File: src/rtl/serial_binary_adder.sv
// Bit-serial adder: one full-adder slice plus a carry flop computes a + b + cin, LSB first.
// Optional signed-overflow output is compiled in with `define SERIAL_ADDER_OVF_EN.
module serial_binary_adder #(
  parameter int WIDTH = 8
) (
  input  logic             clk,
  input  logic             rst,
  input  logic             start,
  input  logic [WIDTH-1:0] a,
  input  logic [WIDTH-1:0] b,
  input  logic             cin,
  output logic             busy,
  output logic             done,
  output logic [WIDTH-1:0] sum,
  output logic             cout,
`ifdef SERIAL_ADDER_OVF_EN
  output logic             ovf,
`endif
  output logic [1:0]       state_dbg
);

  // Handshake: start is accepted on any edge where busy is low (IDLE or DONE);
  // done pulses for one cycle, and sum/cout hold that result until the next done.
  localparam int CW = (WIDTH > 1) ? $clog2(WIDTH) : 1;
  localparam logic [CW-1:0] LAST = CW'(WIDTH - 1);

  typedef enum logic [1:0] {
    IDLE  = 2'd0,
    SHIFT = 2'd1,
    DONE  = 2'd2
  } state_t;

  state_t           state;
  state_t           state_next;
  logic [WIDTH-1:0] a_sr;
  logic [WIDTH-1:0] b_sr;
  logic [WIDTH-1:0] s_sr;
  logic [WIDTH-1:0] s_sr_next;
  logic [CW-1:0]    count;
  logic             carry;
  logic             carry_next;
  logic             s_bit;
  logic             load;

  assign state_dbg  = state;
  assign load       = start && (state != SHIFT);
  assign s_bit      = a_sr[0] ^ b_sr[0] ^ carry;
  assign carry_next = (a_sr[0] & b_sr[0]) | (a_sr[0] & carry) | (b_sr[0] & carry);
  // New sum bit enters at the MSB so the LSB-first stream ends up in place.
  assign s_sr_next  = (s_sr >> 1) | (WIDTH'(s_bit) << (WIDTH - 1));

  always_comb begin
    state_next = state;
    case (state)
      IDLE:    if (start) state_next = SHIFT;
      SHIFT:   if (count == LAST) state_next = DONE;
      DONE:    state_next = start ? SHIFT : IDLE;
      default: state_next = IDLE;
    endcase
  end

  always_ff @(posedge clk) begin
    if (rst) begin
      state <= IDLE;
      busy  <= 1'b0;
      done  <= 1'b0;
      a_sr  <= '0;
      b_sr  <= '0;
      s_sr  <= '0;
      count <= '0;
      carry <= 1'b0;
      sum   <= '0;
      cout  <= 1'b0;
`ifdef SERIAL_ADDER_OVF_EN
      ovf   <= 1'b0;
`endif
    end else begin
      state <= state_next;
      busy  <= (state_next == SHIFT);
      done  <= (state_next == DONE);
      if (load) begin
        a_sr  <= a;
        b_sr  <= b;
        carry <= cin;
        count <= '0;
      end else if (state == SHIFT) begin
        a_sr  <= a_sr >> 1;
        b_sr  <= b_sr >> 1;
        s_sr  <= s_sr_next;
        carry <= carry_next;
        count <= count + CW'(1);
        if (count == LAST) begin
          sum  <= s_sr_next;
          cout <= carry_next;
`ifdef SERIAL_ADDER_OVF_EN
          // carry still holds the carry into the MSB while the last bit is summed.
          ovf  <= carry ^ carry_next;
`endif
        end
      end
    end
  end

endmodule
File: config.mk
export PLATFORM = ihp-sg13g2
export DESIGN_NAME = serial_binary_adder
export DESIGN_NICKNAME = d
export VERILOG_FILES = /design/src/rtl/serial_binary_adder.sv
export SDC_FILE = /design/constraint.sdc
export NUM_CORES = 1
export LEC_CHECK = 0
export BUFFER_PORTS_ARGS = -buffer_cell sg13g2_buf_2
export CAP_MARGIN = 30
export CORE_MARGIN = 30
export CORE_UTILIZATION = 55
export DETAILED_ROUTE_END_ITERATION = 12
export PLACE_DENSITY = 0.81
export SYNTH_ARGS = -nofsm -noshare
export SYNTH_HDL_FRONTEND = slang
export SYNTH_SLANG_ARGS = --single-unit
export TNS_END_PERCENT = 1
File: constraint.sdc
create_clock -name clk -period 0.96 [get_ports clk]
set_input_delay 0.288 -clock clk [delete_from_list [all_inputs] [get_ports clk]]
set_output_delay 0.288 -clock clk [all_outputs]
set_load 0.05 [all_outputs]
# Word level (Yosys, flattened, before mapping)
# Cells that the tools add are included.
[totals]
reg_bits = 41
latch_bits = 0
ram_bits = 0
rom_bits = 0
output_inout_bits = 13
elab_cells = 42
n_memories = 0
[op_classes]
addsub = 1
multipliers = 0
div_mod_pow = 0
n_lt_le_gt_ge = 0
eq_ne = 6
shifts = 0
n_mux = 10
bitwise_logic = 9
n_reduce_logical = 6
[op_table]
columns = ["operator", "count"]
rows = [
  ["$mux 8", 4],
  ["$or 7x8->8", 1],
  ["$pmux 2 s3", 1],
  ["$eq 2x1->1 const B", 2],
  ["$eq 2x2->1 const B", 2],
  ["$mux 2", 2],
  ["$add 3x1->3 const B", 1],
  ["$and 1x1->1", 3],
  ["$eq 3x3->1 const B", 1],
  ["$mux 1", 3],
  ["$reduce_and 3->1", 1],
  ["$logic_not 2->1", 1],
  ["$ne 2x1->1 const B", 1],
  ["$or 1x1->1", 2],
  ["$reduce_and 2->1", 1],
  ["$reduce_bool 2->1", 1],
  ["$reduce_or 2->1", 1],
  ["$xor 1x1->1", 2],
  ["$logic_and 1x1->1", 1],
  ["$not 1->1", 1],
]

# Depth between registers and ports, before layout
# Gate-level depths: netlist (run 1).
[logic_depth]
word_depth = 5
mapped_depth = 6
depth_no_buf = 4

# Worst setup path after synthesis (run 1)
# No wires, ideal clock.
[synth_timing]
kind = "reg2reg"
startpoint = "register, netlist name done"
endpoint = "register sum[1]"
setup_ps = 126
arrival_time_ps = 851
required_ps = 834
slack_ps = -17
path_stages_with_launch = 7
synth_period_minus_slack_ps = 977
cell_sequence = "dfrbpq_1 > nand2b_2 > buf_8 > or2_1 > buf_4 > nand2_1 > a21oi_1"
[synth_lines]
columns = ["element", "line_no", "rtl"]
rows = [
  ["to (signal assigned)", "93", "sum <= s_sr_next;"],
  ["to (decl)", "14", "output logic [WIDTH-1:0] sum,"],
]

==> flow_summary.yaml, run 1 <==
finish:
  synthToLayoutAreaGrowth_pct: 24.3
  final_cells: 289
  antenna-diode-count: 0
  layout.nets: 304
  drive_gt1_frac: 0.187
  utilization: 0.709
place:
  hpwl_after_detailed_placement_um: 4810
  port_buffer_count: 32
  gp_congestion: 0.500
  dp_cells: 273
  dp_slack_ps: 51.1
timing:
  setup_slack_ps: 37.0
  max-slew-margin-rel: 0.932
  setup_skew_after_layout_ps: 6.79
  final.hold.worst_slack_ps: 255
  drv_slew: 0
  fmaxAchievable_ghz: 1.08
  timing.final.crit_period_ps: 923
  rsz0062_at_grt: "true"
  timing.final.crit_share: 0.961
  setup_viol: 0
  timing.final.hold_violations: 0
  worst_pin_slew_ps: 169
  number_of_max_fanout_violations_in_the_final_report: 0
clock_network:
  tritoncts: "built"
  cts.htree.levels: 3
  clock_sink_count: 38
  worst_setup_hold_path_clk_slew_ps: 40
  clockRootBuffer: "sg13g2_buf_4"
  cts.repair_timing.setup_buffer_count: 0
  numCtsBuffers: 9
  max-clock-path-buffers: 2
  clock_latency_late_sink_ps: 230
setup_path:
  critPathTopFamily: "flip-flops"
  required_ps: 670
  critPathMaxStageDelay_ps: 240
  worstSetupStartpointType: "flop"
  timing.critical_path.cells: "buf_2"
  crit_path_buffers_inverters: 1
  crit_fanout: 5
  slowest_stage_cell_on_the_critical_path: "sg13g2_dfrbpq_1"
  worst-setup-path-type: "flop to output pin"
  timing.critical_path.to_type: "output pin"
  worst-r2r-setup-slack_ps: 80
  cp_data_arrival_time_ps: 640
route:
  wire_per_inst_um: 20.7
  routed_via_density: 4.94
  dr.first_iter.drc_count: 101
  route.final.wire_length_um: 5990
  drtPass1Iterations: 4
  post-route-drc-count: 0
  detailroute.via_count: 1428
  final_antenna_violating_net_count: 0
worst_hold_path:
  holdCritPathClass: "input pin to flop"
power_and_ir_drop:
  power.static_leakage_nw: 125
  power_mw: 3.33
  power_density_of_the_placed_cells_mw_per_mm2: 798
  max-vdd-ir-drop_mv: 8.36
global_route:
  grt_pass1_wl_um: 9600
  antenna_found_initial: 0
  grt_max_degree: 9
  globalRouteTotalUtil: 0.0448
  grt_pass1_vias: 1559
  grt_overflow_total: 0
logic_synthesis:
  synth_area_mm2: 0.00335
  synth.lib_cells_used.distinct: 21
  synth-main-ff-cell: "sg13g2_dfrbpq_1"
  syn-instance-count: 194
  synth_area_per_cell_um2: 17.3
  synth_top_area_cell: "sg13g2_dfrbpq_1"
  yosys_warnings: 1
  synthDominantCellAreaShare: 0.555
  yosys-top-cells-area: "sg13g2_dfrbpq_1, sg13g2_mux2_1, sg13g2_nor2_1"
  seq_area_frac_synth: 0.555
  post-synth-top-count-cell: "sg13g2_dfrbpq_1"
  ys_top_cells_by_count: "sg13g2_dfrbpq_1, sg13g2_nor2_1, sg13g2_nand2_1"
  yosys_register_bits: 38
die:
  die-width_um: 138
  floorplan.die_area_mm2: 0.0191
  core-area_mm2: 0.00588
  placementRows: 20
  floorplan.initialDensity: 0.571
  boundaryPins: 33
  dieHeight_um: 138
  n_tap_cell: 0
status:
  run_status: "complete, no violations"
flow_run:
  max_cap_viol_count: 0
[cell usage in the layout, fill, tap and decap left out, drive strengths merged, types with 2 or more instances in the layout]
| master | count |
|---|---|
| buf | 71 |
| tiehi | 38 |
| nor2 | 38 |
| dfrbpq | 38 |
| nand2 | 34 |
| a21oi | 22 |
| nor3 | 17 |
| mux2 | 15 |
| inv | 3 |
| xnor2 | 3 |
| nor2b | 3 |
| nand3b | 2 |
[registers in the layout, indices dropped and copies added, names as in the netlist]
signal / flops
a_sr: 8
b_sr: 8
carry: 1
count: 3
cout: 1
done: 1
s_sr: 7
state_dbg: 1
sum: 8
[what timing repair did]
action	CTS	global route
endpoints found under the hold margin	0	0
hold buffers	0	0
setup endpoints to repair	0	9
gates resized for setup	0	2
[area by class of cell]
type / instances / area [um2]
multi-input combinational: 139 / 1300
timing repair buffer: 57 / 543
clock buffer: 14 / 167
inverter: 1 / 5.44
clock inverter: 2 / 10.9
tie: 38 / 276
sequential: 38 / 1860
fill: 299 / 1710
[metrics by stage]
step                      instance area (um2)  TNS (ps)
after floorplan                          3630         0
after global placement                   3990         0
after detailed placement                 3990         0
after CTS                                4160         0
after global routing                     4170     -22.3
final                                    4170         0
[tightest hold or removal path: stages]
cell	delay, ps
sg13g2_buf_2	60
sg13g2_a21oi_1	70
sg13g2_nor3_1	40
[where the power goes]
group | internal [mW] | switching [mW] | total (mW)
Combinational | 0.138 | 0.154 | 0.291
Clock | 0.408 | 0.368 | 0.776
Sequential | 2.23 | 0.0330 | 2.26
Total | 2.77 | 0.555 | 3.33
[kinds of logic (layout without fill, tap and decap cells)]
group	after synthesis	in the layout	synth area share
xor gates and xnor gates	3	3	0.0130
muxes	15	15	0.0811
other	1	38	0.00216
AOI/OAI and AO/OA	24	24	0.0654
and+or+nand+nor	97	97	0.228
DFF	38	38	0.555
buffers and inverters	16	74	0.0552
[layer usage]
layer | routed length [um] | global-route usage | vias to the layer above
Metal2 | 3220 | 0.114 | 599
Metal5 | 0 | 0 | -
Metal1 | - | - | 813
Metal3 | 2690 | 0.0704 | 16
Metal4 | 88 | 0 | 0
[worst paths after layout]
check                                from                    to  depth (start not counted)
hold / removal                       a[7]  a_sr[7]$_SDFFE_PP0P_                          3
setup / recovery  state_dbg[0]$_SDFF_PP0_                  busy                          1
hold reg to reg       sum[2]$_SDFFE_PP0P_   sum[2]$_SDFFE_PP0P_                          2
setup reg to reg    count[0]$_SDFFE_PP0P_   sum[7]$_SDFFE_PP0P_                          5
Power figures use the tool's default switching activity.
==> inputs of run 2 (changes only) <==
--- a/config.mk
+++ b/config.mk
@@ -9,7 +9,9 @@
 export CAP_MARGIN = 30
 export CORE_MARGIN = 30
 export CORE_UTILIZATION = 55
+export CTS_CLUSTER_DIAMETER = 100
 export DETAILED_ROUTE_END_ITERATION = 12
+export GPL_TIMING_DRIVEN = 0
 export PLACE_DENSITY = 0.81
 export SYNTH_ARGS = -nofsm -noshare
 export SYNTH_HDL_FRONTEND = slang
==> flow_summary.yaml, run 2 (synthesis gave the netlist of run 1 again) <==
status:
  run_status: "complete, no violations"
die:
  core-area_mm2: 0.00588
  dieHeight_um: 138
  floorplan.die_area_mm2: 0.0191
  die-width_um: 138
  boundaryPins: 33
  placementRows: 20
  floorplan.initialDensity: 0.571
  n_tap_cell: 0
timing:
  setup_viol: 0
  number_of_max_fanout_violations_in_the_final_report: 0
  final.hold.worst_slack_ps: 231
  setup_slack_ps: 13.8
  rsz0062_at_grt: "true"
  timing.final.crit_period_ps: 946
  timing.final.crit_share: 0.986
  final.setup.tns_ps: 0
  max-slew-margin-rel: 0.911
  fmaxAchievable_ghz: 1.06
  worst_pin_slew_ps: 224
  timing.final.hold_violations: 0
  setup_skew_after_layout_ps: 6.70
  drv_slew: 0
route:
  drtPass1Iterations: 4
  wl_metal3_um: 2790
  route.final.wire_length_um: 6350
  detailroute.via_count: 1459
  metal2Wirelength_um: 3480
  wire_per_inst_um: 21.6
  wl_metal4_um: 78
  post-route-drc-count: 0
  final_antenna_violating_net_count: 0
  dr.first_iter.drc_count: 49
  routed_via_density: 4.96
finish:
  reg.largest.list: "a_sr x8, b_sr x8, sum x8"
  commonest_cells_after_routing_fill_and_taps_aside: "sg13g2_buf_2, sg13g2_tiehi, sg13g2_nor2_1"
  final_cells: 294
  antenna-diode-count: 0
  drive_gt1_frac: 0.235
  layout.nets: 309
  synthToLayoutAreaGrowth_pct: 29.8
worst_hold_path:
  min_to: "b_sr[0]$_SDFFE_PP0P_"
  timing.hold.worst.start: "rst"
  holdCritPathClass: "input pin to flop"
  holdPathStages: 2
power_and_ir_drop:
  power_mw: 3.38
  power_density_of_the_placed_cells_mw_per_mm2: 775
  max-vdd-ir-drop_mv: 5.92
  power.static_leakage_nw: 122
setup_path:
  critPathTopFamily: "buffers and inverters"
  critPathMostFrequentCell: "sg13g2_buf_8"
  required_ps: 1060
  worst-r2r-setup-slack_ps: 10
  timing.critical_path.to_type: "flop"
  worstSetupStartpointType: "flop"
  r2r-end: "sum[0]$_SDFFE_PP0P_"
  worst-setup-path-type: "flop to flop"
  slowest_stage_cell_on_the_critical_path: "sg13g2_dfrbpq_2"
  ff2ff_path_depth: 8
  critPathMaxStageDelay_ps: 210
  crit_path_start: "state_dbg[0]$_SDFF_PP0_"
  regToRegStartpoint: "state_dbg[0]$_SDFF_PP0_"
  crit_fanout: 8
  crit_path_buffers_inverters: 4
  cp_data_arrival_time_ps: 1040
  timing.critical_path.cells: "buf_1, nand2b_2, buf_8, or2_1, buf_4, buf_8, nand2_1, a21oi_2"
clock_network:
  clock_sink_count: 38
  tritoncts: "built"
  clock_latency_late_sink_ps: 220
  clockRootBuffer: "sg13g2_buf_4"
  numCtsBuffers: 9
  max-clock-path-buffers: 2
  cts.htree.levels: 3
  worst_setup_hold_path_clk_slew_ps: 40
global_route:
  grt_max_degree: 9
  grt_pass1_wl_um: 9910
  grt_overflow_total: 0
  grt_pass1_vias: 1533
  globalRouteTotalUtil: 0.0461
  antenna_found_initial: 0
place:
  dp_cells: 275
  dp_slack_ps: -309
  port_buffer_count: 31
  gp_congestion: 0.503
  hpwl_after_detailed_placement_um: 5040
flow_run:
  max_cap_viol_count: 0
[run 2: area by class of cell]
class / instances / area, um2
Clock buffer: 14 / 167
Tie cell: 38 / 276
Timing Repair Buffer: 47 / 504
Sequential cell: 38 / 1870
Clock inverter: 2 / 10.9
Multi-Input combinational cell: 139 / 1340
Buffer: 15 / 189
Fill cell: 271 / 1520
Inverter: 1 / 5.44
[run 2: stage by stage]
stage                      util  instance area [um2]
after floorplan               -                 3630
after detailed placement  0.681                 4000
after global routing      0.741                 4350
after CTS                 0.721                 4240
after global placement    0.665                 3910
final                     0.741                 4350
[run 2: worst max path at each step]
stage / end / slack [ps] / depth (start not counted)
after floorplan: count[1]$_SDFFE_PP0P_ / 20 / 5
after global placement: b_sr[3]$_SDFFE_PP0P_ / 0.8 / 5
after detailed placement: b_sr[3]$_SDFFE_PP0P_ / -310 / 7
final: sum[0]$_SDFFE_PP0P_ / 10 / 8
after global routing: sum[0]$_SDFFE_PP0P_ / -30 / 8
after CTS: b_sr[3]$_SDFFE_PP0P_ / 0.6 / 7
[run 2: layer usage]
layer,share of wire,global-route usage,vias up
Metal1,-,-,827
Metal2,0.55,0.117,616
Metal3,0.44,0.0726,16
Metal4,0.012,0,0
Metal5,0,0,-
[run 2: power by group]
part | internal (mW) | total (mW) | switching [mW]
combinational | 0.173 | 0.339 | 0.166
clock | 0.408 | 0.776 | 0.368
sequential | 2.23 | 2.26 | 0.0314
[run 2: repair_timing]
item	4_1_cts	5_1_grt
setup buffers	1	2
setup endpoints to repair	34	24
gates resized for setup	14	15
hold buffers	0	0
pin swaps	0	2
==> inputs of run 3 (changes only) <==
--- a/config.mk
+++ b/config.mk
@@ -13,6 +13,7 @@
 export DETAILED_ROUTE_END_ITERATION = 12
 export GPL_TIMING_DRIVEN = 0
 export PLACE_DENSITY = 0.81
+export SETUP_SLACK_MARGIN = 0.15
 export SYNTH_ARGS = -nofsm -noshare
 export SYNTH_HDL_FRONTEND = slang
 export SYNTH_SLANG_ARGS = --single-unit
==> flow_summary.yaml, run 3 (synthesis gave the netlist of run 1 again) <==
worst_hold_path:
  holdCritPathClass: "input pin to flop"
flow_run:
  max_cap_viol_count: 0
clock_network:
  max-clock-path-buffers: 2
  numCtsBuffers: 9
  cts-hold-fix-buffers: 0
  clock_latency_late_sink_ps: 220
  cts.htree.levels: 3
  worst_setup_hold_path_clk_slew_ps: 40
  clock_sink_count: 38
  clockRootBuffer: "sg13g2_buf_4"
  tritoncts: "built"
finish:
  synthToLayoutAreaGrowth_pct: 33.6
  reg.largest.list: "a_sr x8, b_sr x8, sum x8"
  seqCellArea_mm2: 0.00187
  fillers: 276
  commonest_cells_after_routing_fill_and_taps_aside: "sg13g2_buf_2, sg13g2_tiehi, sg13g2_nor2_1"
  layout_commonest_cell: "sg13g2_buf_2"
  layout.nets: 315
  antenna-diode-count: 0
  stdcell_area_mm2: 0.00448
  multiInputGateArea_mm2: 0.00137
  drive_gt1_frac: 0.273
global_route:
  globalRouteTotalUtil: 0.0476
  grt_pass1_wl_um: 10200
  grt_max_degree: 9
  antenna_found_initial: 0
  grt_pass1_vias: 1582
  grt_overflow_total: 0
setup_path:
  ff2ff_path_depth: 7
  critPathMaxStageDelay_ps: 210
  worst-setup-path-type: "flop to output pin"
  setup.worst_path.end: "state_dbg[0]"
  required_ps: 670
  timing.critical_path.to_type: "output pin"
  r2r-end: "sum[6]$_SDFFE_PP0P_"
  slowest_stage_cell_on_the_critical_path: "sg13g2_dfrbpq_2"
  crit_path_start: "state_dbg[0]$_SDFF_PP0_"
  worst-r2r-setup-slack_ps: 70
  timing.critical_path.cells: "buf_2, buf_8"
  crit_fanout: 5
  regToRegStartpoint: "done$_SDFF_PP0_"
  worstSetupStartpointType: "flop"
  cp_data_arrival_time_ps: 610
timing:
  final.hold.worst_slack_ps: 241
  setup_slack_ps: 66.9
  timing.final.crit_period_ps: 893
  setup_viol: 0
  rsz0062_at_grt: "true"
  max-slew-margin-rel: 0.918
  final.setup.tns_ps: 0
  fmaxAchievable_ghz: 1.12
  setup_skew_after_layout_ps: 4.26
  timing.final.hold_violations: 0
  worst_pin_slew_ps: 204
  drv_slew: 0
  number_of_max_fanout_violations_in_the_final_report: 0
  timing.final.crit_share: 0.930
die:
  core-area_mm2: 0.00588
  floorplan.die_area_mm2: 0.0191
  dieHeight_um: 138
  placementRows: 20
  die-width_um: 138
  n_tap_cell: 0
  floorplan.initialDensity: 0.571
  boundaryPins: 33
route:
  post-route-drc-count: 0
  detailroute.via_count: 1497
  routed_via_density: 4.99
  route.final.wire_length_um: 6520
  wire_per_inst_um: 21.7
  dr.first_iter.drc_count: 112
  drtPass1Iterations: 4
  final_antenna_violating_net_count: 0
power_and_ir_drop:
  power_density_of_the_placed_cells_mw_per_mm2: 755
  power.static_leakage_nw: 114
  max-vdd-ir-drop_mv: 9.80
place:
  placed_instance_area_mm2: 0.00401
  gp_congestion: 0.499
  dp_slack_ps: -270
  port_buffer_count: 31
  hpwl_after_detailed_placement_um: 5040
status:
  run_status: "complete, no violations"
run 3: cell type report:
type,count,share of cell area
Inverter,1,0.00121
Buffer,15,0.0445
Timing Repair Buffer,53,0.131
Multi-Input combinational cell,139,0.305
Clock inverter,2,0.00243
Tie cell,38,0.0615
Clock buffer,14,0.0372
Sequential cell,38,0.417
run 3: how the worst min path moves through the flow:
stage / start / endpoint / slack [ps] / depth (start not counted)
6_report: rst / sum[1]$_SDFFE_PP0P_ / 240 / 2
5_1_grt: rst / sum[1]$_SDFFE_PP0P_ / 230 / 2
4_1_cts: rst / sum[1]$_SDFFE_PP0P_ / 230 / 2
3_5_place_dp: sum[1]$_SDFFE_PP0P_ / sum[1]$_SDFFE_PP0P_ / 280 / 2
3_3_place_gp: sum[0]$_SDFFE_PP0P_ / sum[0]$_SDFFE_PP0P_ / 280 / 2
2_1_floorplan: s_sr[1]$_SDFFE_PP0P_ / s_sr[1]$_SDFFE_PP0P_ / 280 / 2
run 3: through the flow:
stage	util	std cells	power, mW
6_report	0.762	300	3.39
5_1_grt	0.762	300	3.50
4_1_cts	0.748	297	3.39
3_5_place_dp	0.682	275	2.58
3_3_place_gp	0.666	262	2.56
2_1_floorplan	-	231	2.49
run 3: routing by layer:
metal / GRT usage / wire length, um
Metal2: 0.122 / 3700
Metal3: 0.0736 / 2750
Metal4: 0 / 67
Metal5: 0 / 0
run 3: timing repair:
| item | 4_1_cts | 5_1_grt |
|---|---|---|
| pin swaps | 2 | 3 |
| endpoints found under the setup margin | 49 | 50 |
| gates resized for setup | 28 | 16 |
| setup buffers | 6 | 3 |
run 3: worst max-delay path, delay by kind of cell (launching register included):
kind / cells / cell delay, ps
DFF: 1 / 210
buffers and inverters: 2 / 170
run 3: where the power goes:
| group | switching [mW] | total, mW | internal [mW] |
|---|---|---|---|
| sequential | 0.0307 | 2.26 | 2.23 |
| clock | 0.365 | 0.773 | 0.408 |
| combinational | 0.172 | 0.352 | 0.180 |
| total | 0.568 | 3.39 | 2.82 |
